This run uses the IHP SG13G2 PDK with a modified .lib file. The gates' delay, capacitance and power values were changed, so the results differ from those of the original IHP SG13G2. The other PDK files (.lef, .gds, wire RC) are unchanged.

==> config.mk <==
export PLATFORM = ihp-sg13g2
export DESIGN_NAME = micro_sequencer
export DESIGN_NICKNAME = d
export VERILOG_FILES = /design/src/rtl/micro_sequencer.sv
export SDC_FILE = /design/constraint.sdc
export NUM_CORES = 1
export LEC_CHECK = 0
export BUFFER_PORTS_ARGS = -buffer_cell sg13g2_buf_4
export CAP_MARGIN = 5
export CELL_PAD_IN_SITES_DETAIL_PLACEMENT = 1
export CELL_PAD_IN_SITES_GLOBAL_PLACEMENT = 2
export CORE_MARGIN = 20
export CORE_UTILIZATION = 31
export CTS_BUF_LIST = sg13g2_buf_4
export CTS_CLUSTER_SIZE = 4
export DETAILED_ROUTE_END_ITERATION = 8
export LIB_FILES = /design/modified/sg13g2_stdcell_typ_1p20V_25C.lib
export PLACE_DENSITY = 0.74
export SYNTH_ARGS = -nofsm -noshare
export SYNTH_HDL_FRONTEND = slang
export SYNTH_SLANG_ARGS = --single-unit
==> constraint.sdc <==
create_clock -name clk -period 3.68 [get_ports clk]
set_input_delay 0.368 -clock clk [delete_from_list [all_inputs] [get_ports clk]]
set_output_delay 0.368 -clock clk [all_outputs]
set_load 0.05 [all_outputs]
==> src/rtl/micro_sequencer.sv <==
// Microprogram sequencer: walks a combinational ROM and supports jumps, conditional
// branches, a small return stack and delay slots.
//
// state  | meaning
// -------+---------------------------------------------------------------
// S_IDLE | after reset, waiting for start
// S_RUN  | decoding instr at addr every cycle
// S_WAIT | DLY in progress, addr held while wait_cnt counts down
// S_HALT | stopped by a HALT op or a stack fault, waiting for start
module micro_sequencer #(
  parameter int ADDR_W      = 5,
  parameter int STACK_DEPTH = 4
) (
  input  logic              clk,
  input  logic              nReset,
  input  logic              start,
  input  logic [7:0]        instr,
  input  logic              cy_flag,
  input  logic              z_flag,
  output logic [ADDR_W-1:0] addr,
  output logic              exec_en,
  output logic              busy,
  output logic              halted,
  output logic              err
);

  localparam int SP_W = $clog2(STACK_DEPTH) + 1;

  localparam logic [2:0] OP_NEXT = 3'b000;
  localparam logic [2:0] OP_JMP  = 3'b001;
  localparam logic [2:0] OP_JC   = 3'b010;
  localparam logic [2:0] OP_JZ   = 3'b011;
  localparam logic [2:0] OP_CALL = 3'b100;
  localparam logic [2:0] OP_RET  = 3'b101;
  localparam logic [2:0] OP_DLY  = 3'b110;
  localparam logic [2:0] OP_HALT = 3'b111;

  typedef enum logic [1:0] {S_IDLE, S_RUN, S_WAIT, S_HALT} state_t;

  state_t            state;
  logic [SP_W-1:0]   sp;
  logic [4:0]        wait_cnt;
  logic [ADDR_W-1:0] stack [STACK_DEPTH];

  logic [2:0]        op;
  logic [4:0]        operand;
  logic [ADDR_W-1:0] target;
  logic [ADDR_W-1:0] addr_inc;
  logic [SP_W-1:0]   sp_dec;
  logic              stack_full;
  logic              stack_empty;

  assign op          = instr[7:5];
  assign operand     = instr[4:0];
  assign target      = ADDR_W'(operand);
  assign addr_inc    = addr + ADDR_W'(1);
  assign sp_dec      = sp - SP_W'(1);
  assign stack_full  = (sp == SP_W'(STACK_DEPTH));
  assign stack_empty = (sp == '0);

  // exec_en follows the microword currently presented, so it is a decode of
  // the registered state and the ROM output rather than a registered copy.
  assign exec_en = (state == S_RUN) && ((op == OP_NEXT) || (op == OP_DLY));
  assign busy    = (state == S_RUN) || (state == S_WAIT);
  assign halted  = (state == S_HALT);

  // Stack storage carries no reset; sp guards every read.
  always_ff @(posedge clk) begin
    if (!nReset && state == S_RUN && op == OP_CALL && !stack_full)
      stack[sp[SP_W-2:0]] <= addr_inc;
  end

  always_ff @(posedge clk) begin
    if (nReset) begin
      state    <= S_IDLE;
      addr     <= '0;
      sp       <= '0;
      wait_cnt <= '0;
      err      <= 1'b0;
    end else begin
      case (state)
        S_IDLE, S_HALT: begin
          if (start) begin
            state    <= S_RUN;
            addr     <= '0;
            sp       <= '0;
            wait_cnt <= '0;
            err      <= 1'b0;
          end
        end
        S_RUN: begin
          case (op)
            OP_NEXT: addr <= addr_inc;
            OP_JMP:  addr <= target;
            OP_JC:   addr <= cy_flag ? target : addr_inc;
            OP_JZ:   addr <= z_flag ? target : addr_inc;
            OP_CALL: begin
              if (stack_full) begin
                err   <= 1'b1;
                state <= S_HALT;
              end else begin
                sp   <= sp + SP_W'(1);
                addr <= target;
              end
            end
            OP_RET: begin
              if (stack_empty) begin
                err   <= 1'b1;
                state <= S_HALT;
              end else begin
                sp   <= sp_dec;
                addr <= stack[sp_dec[SP_W-2:0]];
              end
            end
            OP_DLY: begin
              if (operand == 5'd0) begin
                addr <= addr_inc;
              end else begin
                wait_cnt <= operand;
                state    <= S_WAIT;
              end
            end
            OP_HALT: state <= S_HALT;
            default: state <= S_HALT;
          endcase
        end
        S_WAIT: begin
          // Leaving at count 1 makes DLY n occupy n cycles after its issue cycle.
          if (wait_cnt <= 5'd1) begin
            wait_cnt <= '0;
            addr     <= addr_inc;
            state    <= S_RUN;
          end else begin
            wait_cnt <= wait_cnt - 5'd1;
          end
        end
        default: state <= S_IDLE;
      endcase
    end
  end

endmodule

==> ihp-sg13g2_excerpts/config.mk <==
# Excerpt of ihp-sg13g2/config.mk
# The design's config.mk overrides what is set with ?=.
export DONT_USE_CELLS += \
sg13g2_lgcp_1 \
sg13g2_sighold \
sg13g2_slgcp_1 \
sg13g2_dfrbp_2
export IO_PLACER_V ?= Metal2
export IO_PLACER_H ?= Metal3
export MIN_ROUTING_LAYER    ?= Metal2
export MAX_ROUTING_LAYER    ?= Metal5
==> ihp-sg13g2_excerpts/tech.lef <==
# Excerpt of ihp-sg13g2/lef/sg13g2_tech.lef
LAYER Metal2
  TYPE ROUTING ;
  DIRECTION VERTICAL ;
  PITCH 0.48 ;
  WIDTH 0.20 ;
END Metal2
LAYER Metal3
  TYPE ROUTING ;
  DIRECTION HORIZONTAL ;
  PITCH 0.42 ;
  WIDTH 0.20 ;
END Metal3
LAYER Metal4
  TYPE ROUTING ;
  DIRECTION VERTICAL ;
  PITCH 0.48 ;
  WIDTH 0.20 ;
END Metal4
LAYER Metal5
  TYPE ROUTING ;
  DIRECTION HORIZONTAL ;
  PITCH 0.42 ;
  WIDTH 0.20 ;
END Metal5
# Excerpt of ihp-sg13g2/lef/sg13g2_stdcell.lef
SITE CoreSite
  CLASS CORE ;
  SIZE 0.48 BY 3.78 ;
END CoreSite
==> ihp-sg13g2_excerpts/setRC.tcl <==
# Excerpt of ihp-sg13g2/setRC.tcl
# kohm/um and pF/um, for estimates until the routed wires are extracted.
set_layer_rc -layer Metal2 -resistance 2.53519E-03 -capacitance 1.69121E-04
set_layer_rc -layer Metal3 -resistance 1.54329E-03 -capacitance 1.82832E-04
set_layer_rc -layer Metal4 -resistance 6.31424E-04 -capacitance 1.66454E-04
set_layer_rc -layer Metal5 -resistance 6.84051E-04 -capacitance 8.57431E-05
set_wire_rc -signal -resistance 2.07259E-03 -capacitance 1.73072E-04
set_wire_rc -clock -resistance 2.48603E-03 -capacitance 1.44812E-04
==> ihp-sg13g2_excerpts/modified/cells.lib <==
/* Modified .lib (not the original IHP SG13G2 values) */
/* Excerpt of the modified library that the flow read. It holds, for a selection of cell families,
   the type with the most instances after synthesis of run 1. Some cells of the worst setup path
   after synthesis of run 1 are included. Delay tables are given for some arcs of that path, cut to
   the rows and columns near its slews and loads. The other tables are samples, cut to their first
   index points. Everything else is left out. */
/* /design/modified/sg13g2_stdcell_typ_1p20V_25C.lib (modified) */
library (sg13g2_stdcell_typ_1p20V_25C) {
  delay_model : table_lookup;
  capacitive_load_unit (1,pf);
  leakage_power_unit : "1pW";
  time_unit : "1ns";
  voltage_unit : "1V";
  input_threshold_pct_fall : 50;
  input_threshold_pct_rise : 50;
  nom_voltage : 1.2;
  output_threshold_pct_fall : 50;
  output_threshold_pct_rise : 50;
  slew_lower_threshold_pct_fall : 20;
  slew_lower_threshold_pct_rise : 20;
  slew_upper_threshold_pct_fall : 80;
  slew_upper_threshold_pct_rise : 80;
  power_lut_template (POWER_7x7ds1) {
    variable_1 : input_transition_time;
    variable_2 : total_output_net_capacitance;
  }
  lu_table_template (TIMING_DELAY_7x7ds1) {
    variable_1 : input_net_transition;
    variable_2 : total_output_net_capacitance;
  }
  power_lut_template (passive_POWER_7x1ds1) {
    variable_1 : input_transition_time;
  }
  cell (sg13g2_a21oi_1) {
    area : 9.072;
    cell_leakage_power : 167.136;
    pin (Y) {
      direction : "output";
      function : "!((A1*A2)+B1)";
      timing () {
        related_pin : "A1";
        timing_sense : negative_unate;
        timing_type : combinational;
        cell_rise (TIMING_DELAY_7x7ds1) {
          index_1 ("0.0186, 0.0966, 0.174");
          index_2 ("0.001, 0.0234");
          values ( \
            "0.0581686, 0.221592", \
            "0.0900833, 0.261841", \
            "0.107553, 0.29568" \
          );
        }
      }
      internal_power () {
        related_pin : "B1";
        rise_power (POWER_7x7ds1) {
          index_1 ("0.0186, 0.0966");
          index_2 ("0.001, 0.0234");
          values ( \
            "0.00321898, 0.00386123", \
            "0.00313366, 0.00350401" \
          );
        }
      }
    }
    pin (A1) {
      direction : "input";
      capacitance : 0.00388796;
    }
    pin (A2) {
      direction : "input";
      capacitance : 0.00393384;
    }
    pin (B1) {
      direction : "input";
      capacitance : 0.00371299;
    }
  }
  cell (sg13g2_and2_1) {
    area : 9.072;
    cell_leakage_power : 154.123;
    pin (X) {
      direction : "output";
      function : "(A*B)";
      timing () {
        related_pin : "A";
        timing_sense : positive_unate;
        timing_type : combinational;
        cell_rise (TIMING_DELAY_7x7ds1) {
          index_1 ("0.0186, 0.0966, 0.174");
          index_2 ("0.001, 0.0234, 0.039");
          values ( \
            "0.131932, 0.268813, 0.355782", \
            "0.19599, 0.334808, 0.421625", \
            "0.238026, 0.378488, 0.465756" \
          );
        }
      }
    }
    pin (A) {
      direction : "input";
      capacitance : 0.00287309;
    }
    pin (B) {
      direction : "input";
      capacitance : 0.00286582;
    }
  }
  cell (sg13g2_buf_4) {
    area : 14.5152;
    cell_leakage_power : 387.957;
    pin (X) {
      direction : "output";
      function : "A";
      timing () {
        related_pin : "A";
        timing_sense : positive_unate;
        timing_type : combinational;
        cell_rise (TIMING_DELAY_7x7ds1) {
          index_1 ("0.0186, 0.0966, 0.174");
          index_2 ("0.001, 0.0936");
          values ( \
            "0.116215, 0.240214", \
            "0.184602, 0.310541", \
            "0.232993, 0.362988" \
          );
        }
      }
    }
    pin (A) {
      direction : "input";
      capacitance : 0.00477577;
    }
  }
  cell (sg13g2_dfrbpq_1) {
    area : 48.9888;
    cell_leakage_power : 403.308;
    pin (Q) {
      direction : "output";
      function : "IQ";
      timing () {
        related_pin : "CLK";
        timing_sense : non_unate;
        timing_type : rising_edge;
        cell_fall (TIMING_DELAY_7x7ds1) {
          index_1 ("0.0186, 0.0966, 0.174");
          index_2 ("0.0234, 0.039, 0.0648");
          values ( \
            "0.267671, 0.311976, 0.3851", \
            "0.315972, 0.360452, 0.433537", \
            "0.348297, 0.392728, 0.465791" \
          );
        }
      }
    }
    pin (CLK) {
      direction : "input";
      capacitance : 0.00371137;
      internal_power () {
        rise_power (passive_POWER_7x1ds1) {
          index_1 ("0.0186, 0.0966, 0.174");
          values ( \
            "0.0125934, 0.012153, 0.0121831" \
          );
        }
      }
    }
    pin (D) {
      direction : "input";
      capacitance : 0.00190229;
    }
    pin (RESET_B) {
      direction : "input";
      capacitance : 0.00681612;
    }
    ff (IQ,IQN) {
      clear : "RESET_B'";
      clocked_on : "CLK";
      next_state : "D";
    }
  }
  cell (sg13g2_inv_1) {
    area : 5.4432;
    cell_leakage_power : 88.2045;
    pin (Y) {
      direction : "output";
      function : "!(A)";
      timing () {
        related_pin : "A";
        timing_sense : negative_unate;
        timing_type : combinational;
        cell_rise (TIMING_DELAY_7x7ds1) {
          index_1 ("0.0186, 0.0966, 0.174");
          index_2 ("0.001, 0.0234");
          values ( \
            "0.0374278, 0.154512", \
            "0.0724968, 0.23183", \
            "0.0900159, 0.293075" \
          );
        }
      }
    }
    pin (A) {
      direction : "input";
      capacitance : 0.00358431;
    }
  }
  cell (sg13g2_mux2_1) {
    area : 18.144;
    cell_leakage_power : 312.851;
    pin (X) {
      direction : "output";
      function : "(!S*A0)+(S*A1)";
      timing () {
        related_pin : "A0";
        timing_sense : positive_unate;
        timing_type : combinational;
        cell_rise (TIMING_DELAY_7x7ds1) {
          index_1 ("0.0186, 0.0966");
          index_2 ("0.001, 0.0234, 0.039");
          values ( \
            "0.0847611, 0.160528, 0.208152", \
            "0.122863, 0.198986, 0.246714" \
          );
        }
      }
      internal_power () {
        related_pin : "S";
        rise_power (POWER_7x7ds1) {
          index_1 ("0.0186, 0.0966, 0.174");
          index_2 ("0.001, 0.0234");
          values ( \
            "0.011346, 0.0118217", \
            "0.0112318, 0.0116834", \
            "0.0111928, 0.0115559" \
          );
        }
      }
    }
    pin (A0) {
      direction : "input";
      capacitance : 0.00375374;
    }
    pin (A1) {
      direction : "input";
      capacitance : 0.00389422;
    }
    pin (S) {
      direction : "input";
      capacitance : 0.00681792;
    }
  }
  cell (sg13g2_nand2b_1) {
    area : 9.072;
    pin (Y) {
      direction : "output";
      function : "!(!A_N*B)";
      timing () {
        related_pin : "A_N";
        timing_sense : positive_unate;
        timing_type : combinational;
        cell_fall (TIMING_DELAY_7x7ds1) {
          index_1 ("0.0966, 0.174, 0.3294");
          index_2 ("0.001, 0.0234, 0.039");
          values ( \
            "0.132801, 0.268082, 0.358008", \
            "0.160776, 0.296472, 0.386401", \
            "0.199711, 0.336939, 0.427213" \
          );
        }
      }
    }
    pin (A_N) {
      direction : "input";
      capacitance : 0.00302694;
    }
    pin (B) {
      direction : "input";
      capacitance : 0.00408425;
    }
  }
  cell (sg13g2_nand3_1) {
    area : 9.072;
    cell_leakage_power : 103.75;
    pin (Y) {
      direction : "output";
      function : "!(A*B*C)";
    }
    pin (A) {
      direction : "input";
      capacitance : 0.00388769;
    }
    pin (B) {
      direction : "input";
      capacitance : 0.00406281;
    }
    pin (C) {
      direction : "input";
      capacitance : 0.00402188;
    }
  }
  cell (sg13g2_nor2_1) {
    area : 7.2576;
    cell_leakage_power : 98.679;
    pin (Y) {
      direction : "output";
      function : "!(A+B)";
    }
    pin (A) {
      direction : "input";
      capacitance : 0.00276702;
    }
    pin (B) {
      direction : "input";
      capacitance : 0.00265634;
    }
  }
  cell (sg13g2_nor4_1) {
    area : 10.8864;
    pin (Y) {
      direction : "output";
      function : "!(A+B+C+D)";
      timing () {
        related_pin : "B";
        timing_sense : negative_unate;
        timing_type : combinational;
        cell_rise (TIMING_DELAY_7x7ds1) {
          index_1 ("0.174, 0.3294");
          index_2 ("0.039, 0.0648, 0.108");
          values ( \
            "1.14555, 1.71638, 2.66999", \
            "1.22258, 1.79397, 2.75625" \
          );
        }
      }
    }
    pin (A) {
      direction : "input";
      capacitance : 0.00271794;
    }
    pin (B) {
      direction : "input";
      capacitance : 0.00273273;
    }
    pin (C) {
      direction : "input";
      capacitance : 0.00270482;
    }
    pin (D) {
      direction : "input";
      capacitance : 0.00257766;
    }
  }
  cell (sg13g2_o21ai_1) {
    area : 9.072;
    cell_leakage_power : 172.23;
    pin (Y) {
      direction : "output";
      function : "!((A1+A2)*B1)";
      timing () {
        related_pin : "A1";
        timing_sense : negative_unate;
        timing_type : combinational;
        cell_rise (TIMING_DELAY_7x7ds1) {
          index_1 ("0.0186, 0.0966");
          index_2 ("0.001, 0.0234");
          values ( \
            "0.115636, 0.386875", \
            "0.164953, 0.442935" \
          );
        }
      }
    }
    pin (A1) {
      direction : "input";
      capacitance : 0.00343898;
    }
    pin (A2) {
      direction : "input";
      capacitance : 0.00340741;
    }
    pin (B1) {
      direction : "input";
      capacitance : 0.00327382;
    }
  }
  cell (sg13g2_or2_1) {
    area : 9.072;
    cell_leakage_power : 124.087;
    pin (X) {
      direction : "output";
      function : "(A+B)";
      timing () {
        related_pin : "A";
        timing_sense : positive_unate;
        timing_type : combinational;
        cell_rise (TIMING_DELAY_7x7ds1) {
          index_1 ("0.0186, 0.0966, 0.174");
          index_2 ("0.001, 0.0234");
          values ( \
            "0.079477, 0.172501", \
            "0.131878, 0.225639", \
            "0.165671, 0.260658" \
          );
        }
      }
    }
    pin (A) {
      direction : "input";
      capacitance : 0.00325875;
    }
    pin (B) {
      direction : "input";
      capacitance : 0.0030322;
    }
  }
  cell (sg13g2_tiehi) {
    area : 7.2576;
    cell_leakage_power : 63.8727;
    pin (L_HI) {
      direction : "output";
      function : "1";
    }
  }
  cell (sg13g2_xnor2_1) {
    area : 14.5152;
    cell_leakage_power : 280.464;
    pin (Y) {
      direction : "output";
      function : "!(A^B)";
      timing () {
        related_pin : "A";
        timing_sense : non_unate;
        timing_type : combinational;
        cell_rise (TIMING_DELAY_7x7ds1) {
          index_1 ("0.0186, 0.0966, 0.174");
          index_2 ("0.001, 0.0234, 0.039");
          values ( \
            "0.0745227, 0.255389, 0.378595", \
            "0.112255, 0.299459, 0.423164", \
            "0.135695, 0.337523, 0.462297" \
          );
        }
      }
    }
    pin (A) {
      direction : "input";
      capacitance : 0.00612775;
    }
    pin (B) {
      direction : "input";
      capacitance : 0.00554626;
    }
  }
}
# results with the modified .lib
# Cells and area after synthesis of run 1, for the excerpt's cell types
[synth_cells_by_type]
columns = ["cell", "n", "area_um2"]
rows = [
  ["dfrbpq_1", 36, 1763.6],
  ["mux2_1", 20, 362.9],
  ["nor2_1", 16, 116.1],
  ["a21oi_1", 15, 136.1],
  ["o21ai_1", 13, 117.9],
  ["nand3_1", 9, 81.6],
  ["inv_1", 9, 49.0],
  ["and2_1", 7, 63.5],
  ["xnor2_1", 5, 72.6],
  ["nor4_1", 5, 54.4],
  ["nand2b_1", 5, 45.4],
  ["buf_4", 4, 58.1],
  ["or2_1", 4, 36.3],
  ["tiehi", 1, 7.3],
  ["types not in the excerpt (17)", 59, 823.5],
  ["total", 208, 3788.2],
]

# Worst setup path after synthesis of run 1, arc by arc
# OpenSTA, ideal clock, no wires.
[synth_path_start]
path_kind = "register -> output"
launch_clk_at_ns = 0.0000
[synth_arcs]
columns = ["cell", "pins", "edge_in_out", "input_slew_ns", "fanout", "load_cap_pF", "cell_delay_ns"]
rows = [
  ["dfrbpq_1", "CLK to Q", "rise to fall", 0.0000, 10, 0.0329, 0.2831],
  ["nand2b_1", "A_N to Y", "fall to fall", 0.1369, 7, 0.0232, 0.2816],
  ["nor4_1", "B to Y", "fall to rise", 0.2164, 1, 0.0500, 1.4100],
]
[synth_path_end]
t_arrival_ns = 1.9747
required_ns = 3.3120
path_slack_ns = 1.3373

# results with the modified .lib
==> results of run 1 <==
## power breakdown
part	internal, uW	switching (uW)
combinational	89.6	99.5
sequential	644	20.8
clock	149	117
total	883	238
## synthesized netlist by cell type (2+ instances only)
cell / instances
a21o_1: 4
a21oi_1: 15
a221oi_1: 7
a22oi_1: 6
and2_1: 7
buf_4: 4
dfrbpq_1: 36
inv_1: 9
mux2_1: 20
mux4_1: 5
nand2_1: 8
nand2b_1: 5
nand3_1: 9
nand4_1: 2
nor2_1: 16
nor2b_1: 8
nor3_1: 4
nor3_2: 5
nor4_1: 5
o21ai_1: 13
or2_1: 4
xnor2_1: 5
xor2_1: 3
## routing by layer
layer	vias up	share of wire, %	track usage, %
Metal3	21	41	7.110
Metal1	893	-	-
Metal2	766	58	12.29
Metal4	0	1.1	0
Metal5	-	0	0
## how the worst max path moves through the flow
stage / start / end / slack, ps / depth (start not counted)
finish: state[0]$_SDFFE_PP0P_ / stack[0][3]$_DFFE_PP_ / 1180 / 4
global route: state[0]$_SDFFE_PP0P_ / stack[0][2]$_DFFE_PP_ / 980 / 4
CTS: state[0]$_SDFFE_PP0P_ / stack[0][3]$_DFFE_PP_ / 1140 / 4
detailed placement: instr[5] / addr[4]$_SDFFE_PP0P_ / 1060 / 8
global placement: instr[7] / addr[3]$_SDFFE_PP0P_ / 1110 / 7
floorplan: state[1]$_SDFFE_PP0P_ / exec_en / 1340 / 2
## flip-flops by register name, summed over array words and instances, names as in the netlist
name / count
stack: 20
addr: 5
wait_cnt: 5
sp: 3
state: 2
err: 1
## layout by cell type (no fill, tap or decap), types with 6 or more instances in the layout
master and n:
dfrbpq_1 36, tiehi 36, buf_4 30, mux2_1 20
nor2_1 16, a21oi_1 15, inv_1 13, o21ai_1 13
nand3_1 9, nand2_1 8, nor2b_1 8, buf_1 8
and2_1 7, a221oi_1 7, a22oi_1 6
## per-stage QoR
step / hold WS [ps] / cells / setup WS [ps] / utilization (%)
finish: 194.7 / 279 / 1179 / 38.41
global route: 168.2 / 279 / 982.0 / 38.41
global placement: 392.9 / 266 / 1115 / 37.10
detailed placement: 395.9 / 266 / 1061 / 37.10
CTS: 190.7 / 279 / 1143 / 38.41
floorplan: 378.6 / 243 / 1337 / -
## critical path, cell delays in order, from the launching register on
cell      delay [ps]
dfrbpq_1         320
nor2b_2          450
nand3_1          450
nor4_2           810
mux2_1           320
## cells by family after synthesis
group / Yosys count / share of synthesized area (%)
and+or+nand+nor: 78 / 19.49
AOI/OAI and AO/OA: 45 / 12.45
DFF: 36 / 46.55
muxes: 25 / 14.61
buffers and inverters: 15 / 3.640
xor gates and xnor gates: 8 / 3.065
other: 1 / 0.1916
## area by class of cell
class / count / area (sq um)
Clock inverter: 4 / 21.77
Clock buffer: 9 / 130.6
Timing Repair Buffer: 29 / 362.9
Tie cell: 36 / 261.3
Inverter: 9 / 48.99
Multi-Input combinational cell: 156 / 1880
Fill cell: 817 / 7165
Sequential cell: 36 / 1764
==> impl_results.md, run 1 <==
- Unrepaired setup endpoints after global routing: false
- Final setup vio count: 0
- TritonCTS buffer count: 9
- Post-route total power: 1121 uW
- Core Region: 0.01163 sq mm
- Total congestion overflow: 0
- Peak supply drop: approximately 1.6 mV
- Synth unique cells: 31
- Outcome: complete, no violations
- Fmax: approximately 400 MHz
- Metal3 wire len: slightly above 3000 um
- Clk_skew: roughly 15 ps
- Hold endpoint: state[1]$_SDFFE_PP0P_
- P_leak: just under 0.5 uW
- Hold_sp: nReset
- Post-Syn Instances: ~210
- Area after DPL: 0.004316 sq mm
- Final Wtd Congestion: about 0.45
- Total GRT Usage: ~4.7%
- P&R area growth vs syn: 17.96%
- Worst skew pair latency: 440 ps
- FF-to-FF End: stack[0][3]$_DFFE_PP_
- Final hold violations: 0
- Die ar.: approximately 0.023 sq mm
- Worst r2r src: state[0]$_SDFFE_PP0P_
- Global-route wire length before repair: approximately 11000 um
- R2r setup slk: 1180 ps
- Worst Tran Pin Value: 824.8 ps
- Largest net degree at the start of global routing: 9
- Placed wire-length estimate: around 5800 um
- Vias: ~1700
- WL/cell: between 20 and 30 um
- Wl on Metal2: ~4300 um
- Startpoint type of the worst setup path: flip-flop
- Largest area contributor in the netlist: dfrbpq_1
- Tapcells: 0
- DIE HEIGHT: 150.6 um
- Hold path depth: 2
- Port bufs: 21
- Crit Path Class: reg2reg
- Initial antenna violation count: 0
- Worst reg-to-reg path cell count: 4
- Row count: 28
- IO Pins: 22
- TritonCTS clock tree: built
- Root Buffer: buf_4
- Clk slew on worst S/H paths: 90 ps
- Top post-synthesis cells by area: dfrbpq_1 47%, mux2_1 9.6%, mux4_1 5.0%, a21oi_1 3.6%, o21ai_1 3.1%
- DRT Wirelength: approximately 7400 um
- Clock Sinks: 36
- Period utilization: just under 70%
- # hold bufs at CTS: 0
- Relative max-transition margin: about 67%
- Post-CTS setup buffer count: 0
- HP Class: in2reg
- Max-slew violations: 0
- Critical path peak fanout: 7
- Pwr dens: 250.8 mW/mm^2
- Synth Flop Type: dfrbpq_1
- Nets@finish: 290
- Avg Vias per Cell: about 6
- H-tree depth: 3
- Number of global-route vias before repair: roughly 1800
- Initial Utilization: about a third
- Post-route cell area: between 0.004 and 0.005 sq mm
- Worst path required time: between 3000 and 4000 ps
- Post_cts resized: 0
- Final min period: between 2000 and 3000 ps
- Synthesized cell area: 0.003788 sq mm
- Fin Setup TNS: 0 ps
- Worst setup EP type: flip-flop
- Sequential share of the synthesized area: 46.55%
- Worst EP arrival: about 2800 ps
- Post-route DRC: 0
- Share of cells above drive strength 1: around 14%
- # diodes: 0
- Max-capacitance violation count: 0
- Mean Syn Cell Area: ~18 sq um
- Synth top area share: about 47%
- Drt initial violations: about 90
- Synth warnings: 1
- Max-fanout violation count: 0
- Flop and latch count out of synthesis: 36
- Antenna Nets Post-Route: 0
- Metal4 WL: roughly 85 um
- First-pass DRT Iterations: 4
- Die Wd: approximately 150 um
- Clock Path Buffers: 2
Note: power is estimated with default switching activity, not from simulation.
==> run 2: changes to the inputs <==
Settings changed: PLACE_DENSITY 0.74 to 0.77.
Clock period 3.68 ns to 2.1 ns, I/O delays scaled along.
# results with the modified .lib
==> impl_results.md, run 2 (synthesized netlist as in run 1, its figures left out) <==
- Outcome: finished with violations
- Failing checks: setup timing
- CP max stage cell: nor2b_2
- Max-fanout violation count: 0
- Antenna Nets Post-Route: 0
- Die Wd: about 150 um
- Post-layout util: 42.86%
- HP Class: in2reg
- TritonCTS buffer count: 9
- # diodes: 0
- FF-to-FF End: addr[2]$_SDFFE_PP0P_
- Worst Tran Pin Value: 496.0 ps
- Largest net degree at the start of global routing: 9
- Vias: approximately 1800
- Final setup vio count: 4
- Max-slew violations: 0
- Share of cells above drive strength 1: about a fifth
- Initial Utilization: between 30 and 40%
- Final hold violations: 0
- FF/Latch Area: 0.001773 sq mm
- Setup WS pre-CTS: -149.4 ps
- Fin Setup TNS: -72.30 ps
- DRT Wirelength: roughly 8400 um
- Critical path peak fanout: 7
- P_leak: 0.4537 uW
- Worst skew pair latency: 450 ps
- Unrepaired setup endpoints after global routing: true
- Worst reg-to-reg path cell count: 8
- Period utilization: 101.4%
- Placed wire-length estimate: about 6300 um
- Final min period: 2130 ps
- Die ar.: approximately 0.023 sq mm
- CP max stage delay: between 300 and 400 ps
- Commonest non-fill, non-tap cell in the layout: buf_1
- Nets@finish: 336
- Number of global-route vias before repair: 2015
- Hold path depth: 3
- Tapcells: 0
- WL/cell: between 20 and 30 um
- Final worst slack: -29.62 ps
- Worst setup EP type: flip-flop
- Clock Sinks: 36
- R2r setup slk: -30 ps
- Global-route wire length before repair: between 10000 and 15000 um
- Hold endpoint: wait_cnt[4]$_SDFFE_PP0P_
- Total congestion overflow: 0
- Most frequent CP cell: buf_2
- Core Region: between 0.01 and 0.015 sq mm
- DIE HEIGHT: ~150 um
- Drt initial violations: 99
- Initial antenna violation count: 0
- Peak supply drop: slightly above 3 mV
- TritonCTS clock tree: built
- Startpoint type of the worst setup path: flip-flop
- P&R area growth vs syn: 31.61%
- Max-capacitance violation count: 0
- Worst path cell trace: nor2b_2, buf_2, nand3_1, a21oi_2, nor3_2, buf_2, o21ai_1, a21oi_1
- Clock Path Buffers: 2
- Relative max-transition margin: 80.22%
- First-pass DRT Iterations: 4
- Total GRT Usage: around 5.2%
- Clk_skew: between 15 and 20 ps
- Pwr dens: 415.8 mW/mm^2
- Worst path required time: between 2000 and 2500 ps
- Port bufs: 21
- H-tree depth: 3
- Post-route DRC: 0
- Final Wtd Congestion: 0.4531
- Largest register FFs: 20
- Root Buffer: buf_4
- Row count: 28
- FILL cells: roughly 800
- Clk slew on worst S/H paths: approximately 90 ps
- Crit Path Class: reg2reg
- Worst r2r src: state[0]$_SDFFE_PP0P_
- IO Pins: 22
- Hold_sp: instr[4]
- Avg Vias per Cell: 5.582
- Commonest cells after routing, fill and taps aside: 40 x buf_1, 36 x tiehi, 32 x buf_4
- Area of the multi-input gates: 0.001936 sq mm
- Worst EP arrival: ~2400 ps
- Fmax: around 470 MHz
## run 2: worst max path at each step
stage                             start               endpoint  slack, ps  cells after the start
4_1_cts        wait_cnt[1]$_SDFFE_PP0P_  state[0]$_SDFFE_PP0P_          5                      8
3_3_place_gp                   instr[1]   addr[2]$_SDFFE_PP0P_       -120                      7
3_5_place_dp                   instr[1]   addr[3]$_SDFFE_PP0P_       -150                      7
6_report          state[0]$_SDFFE_PP0P_   addr[2]$_SDFFE_PP0P_        -30                      8
2_1_floorplan     state[0]$_SDFFE_PP0P_  stack[0][0]$_DFFE_PP_       -100                      5
5_1_grt        wait_cnt[2]$_SDFFE_PP0P_  state[1]$_SDFFE_PP0P_       -180                      9
## run 2: final cells by class
cell class / count / area share (%)
repair buffers: 75 / 16.01
clock buffers: 9 / 2.620
inverters: 9 / 0.9825
multi-input cells: 156 / 38.83
flip-flops and latches: 36 / 35.55
tie cells: 36 / 5.240
clock inverters: 7 / 0.7642
## run 2: what timing repair did
action	in CTS	in global routing
hold buffers	0	3
endpoints found under the setup margin	20	28
resized for setup	6	12
pin swaps	3	9
endpoints found under the hold margin	0	1
setup buffers	16	7
## run 2: per-stage QoR
step                      hold WS [ps]  cell area [sq um]  std cells  total power, uW
after global routing             88.77               4986        328             2150
final                            109.7               4986        328             2073
after detailed placement         396.2               4545        289             1551
after CTS                        5.424               4864        321             2060
after floorplan                  378.6               4059        243             1421
after global placement           390.3               4545        289             1546
## run 2: worst max-delay path: cells and delay by family (launching register included)
kind	cells	cell delay (ps)
AOI/OAI and AO/OA	3	450
and+or+nand+nor	3	680
DFF	1	300
buffers and inverters	2	550
## run 2: layer usage
metal	wire [um]	part of all wire, %	global-route usage, %
Metal2	4869	58	13.85
Metal5	0	0	0
Metal3	3396	41	7.696
Metal4	96	1.1	0
## run 2: where the power goes
group / switching [uW] / internal (uW)
Sequential: 35.6 / 1130
Clock: 214 / 267
Combinational: 202 / 224
Total: 451 / 1620
==> run 3: changes to the inputs <==
Settings changed: CORE_UTILIZATION 31 to 35, PLACE_DENSITY 0.77 to 0.84.
# results with the modified .lib
==> impl_results.md, run 3 (synthesized netlist as in run 1, its figures left out) <==
- Total congestion overflow: 0
- Final Wtd Congestion: 0.4841
- Fin Setup TNS: 0 ps
- Clock Path Buffers: 2
- Post-route cell area: about 0.005 sq mm
- Commonest non-fill, non-tap cell in the layout: tiehi
- Max Used Layer: Metal4
- First-pass DRT Iterations: 4
- Logic gate share of total power: 18.8%
- Final setup vio count: 0
- Max-slew violations: 0
- Final worst slack: around 18 ps
- Die ar.: slightly above 0.02 sq mm
- Antenna Nets Post-Route: 0
- Final min period: 2082 ps
- Clk slew on worst S/H paths: 80 ps
- Number of global-route vias before repair: about 1900
- Post-route DRC: 0
- Clk_skew: 9.124 ps
- Worst path required time: about 2400 ps
- Avg Vias per Cell: 5.615
- Placed wire-length estimate: ~6100 um
- # diodes: 0
- P_int: ~1600 uW
- Seq pwr share: 57.5%
- Clock power frac: a little under a quarter
- Peak supply drop: roughly 6.2 mV
- IO Pins: 22
- P&R area growth vs syn: 28.35%
- Drt initial violations: 54
- Largest register FFs: 20
- TritonCTS clock tree: built
- Max-capacitance violation count: 0
- DRT Wirelength: roughly 7700 um
- Setup WS pre-CTS: -128.2 ps
- Worst skew pair latency: ~440 ps
- Worst setup EP type: flip-flop
- Wl on Metal2: approximately 4700 um
- Outcome: complete, no violations
- Die Wd: about 140 um
- Pwr dens: 416.4 mW/mm^2
- Critical path peak fanout: 6
- Row count: 26
- Global-route wire length before repair: around 12000 um
- Hold_ws: 17.25 ps
- DIE HEIGHT: around 140 um
- Metal3 wire len: 2990 um
- Area after DPL: approximately 0.0045 sq mm
- Worst Tran Pin Value: between 400 and 500 ps
- Root Buffer: buf_4
- Share of cells above drive strength 1: approximately a fifth
- Core Region: 0.01019 sq mm
- Vias: between 1500 and 2000
- Nets@finish: approximately 330
- Period utilization: between 90% and 100%
- TritonCTS buffer count: 9
- Total GRT Usage: approximately 5.2%
- Unrepaired setup endpoints after global routing: true
- Commonest cells after routing, fill and taps aside: 36 x tiehi, 33 x buf_1, 32 x dfrbpq_1, 32 x buf_4, 20 x mux2_1
- Crit Path Class: reg2reg
- P_leak: 0.3592 uW
- Fmax: just under 500 MHz
- Final hold violations: 0
- HP Class: in2reg
- Relative max-transition margin: 83.17%
- Startpoint type of the worst setup path: flip-flop
- FILL cells: 715
- Metal4 WL: 42 um
- Clock Sinks: 36
- R2r setup slk: approximately 18 ps
- Worst EP arrival: between 2000 and 2500 ps
- Initial antenna violation count: 0
- Max-fanout violation count: 0
- Sw power: between 400 and 500 uW
- Largest net degree at the start of global routing: 9
- Tapcells: 0
- Initial Utilization: between 30% and 40%
- Port bufs: 21
- Switching share of power: between 20% and 30%
- WL/cell: 24.40 um
- H-tree depth: 3
## run 3: changes by cell type in the layout (fill, tap and decap cells not counted), sizes merged
cell	delta
dlygate4sd3	-2
buf	-9
## run 3: timing repair
item                                    in CTS  in global routing
gates resized for setup                      1                 13
setup buffers                                3                  6
pin swaps                                    1                 10
endpoints found under the setup margin      15                 33
hold buffers                                 0                  1
hold endpoints to repair                     0                  1
## run 3: worst paths after layout
path                               from                     to  cells after the start
setup / recovery  state[0]$_SDFFE_PP0P_  stack[3][4]$_DFFE_PP_                      6
hold / removal                   nReset     sp[0]$_SDFFE_PP0P_                      2
setup reg to reg  state[0]$_SDFFE_PP0P_  stack[3][4]$_DFFE_PP_                      6
hold reg to reg   stack[3][4]$_DFFE_PP_  stack[3][4]$_DFFE_PP_                      1
## run 3: through the flow
step | std cells | total power, uW | utilization (%)
3_3_place_gp | 291 | 1541 | 44.60
4_1_cts | 310 | 2018 | 46.58
3_5_place_dp | 291 | 1546 | 44.60
6_report | 317 | 2025 | 47.72
2_1_floorplan | 243 | 1421 | -
5_1_grt | 317 | 2097 | 47.72
## run 3: layout make-up
| class | instances | area, sq um | area share, % |
|---|---|---|---|
| multi-input combinational | 156 | 1931 | 39.70 |
| sequential | 36 | 1771 | 36.42 |
| timing repair buffer | 64 | 682.2 | 14.03 |
| tie | 36 | 261.3 | 5.373 |
| clock buffer | 9 | 130.6 | 2.687 |
| inverter | 9 | 48.99 | 1.007 |
| clock inverter | 7 | 38.10 | 0.7836 |
## run 3: power groups by stage
stage / sequential, uW / clock, uW / combinational (uW)
finish: 1160 / 479 / 382
global route: 1170 / 521 / 410
CTS: 1160 / 490 / 366
detailed placement: 1190 / 0 / 356
global placement: 1190 / 0 / 354
floorplan: 1210 / 0 / 215
## run 3: worst max-delay path, cell delays in order, from the launching register on
cell      delay (ps)
dfrbpq_2         290
nor2b_2          360
nand3_1          290
buf_2            260
nor3_2           280
buf_8            260
mux2_1           180
## run 3: per-layer routing
| metal | up-vias | GRT usage (%) |
|---|---|---|
| Metal5 | - | 0 |
| Metal4 | 0 | 0 |
| Metal3 | 10 | 7.355 |
| Metal2 | 800 | 14.33 |
| Metal1 | 970 | - |
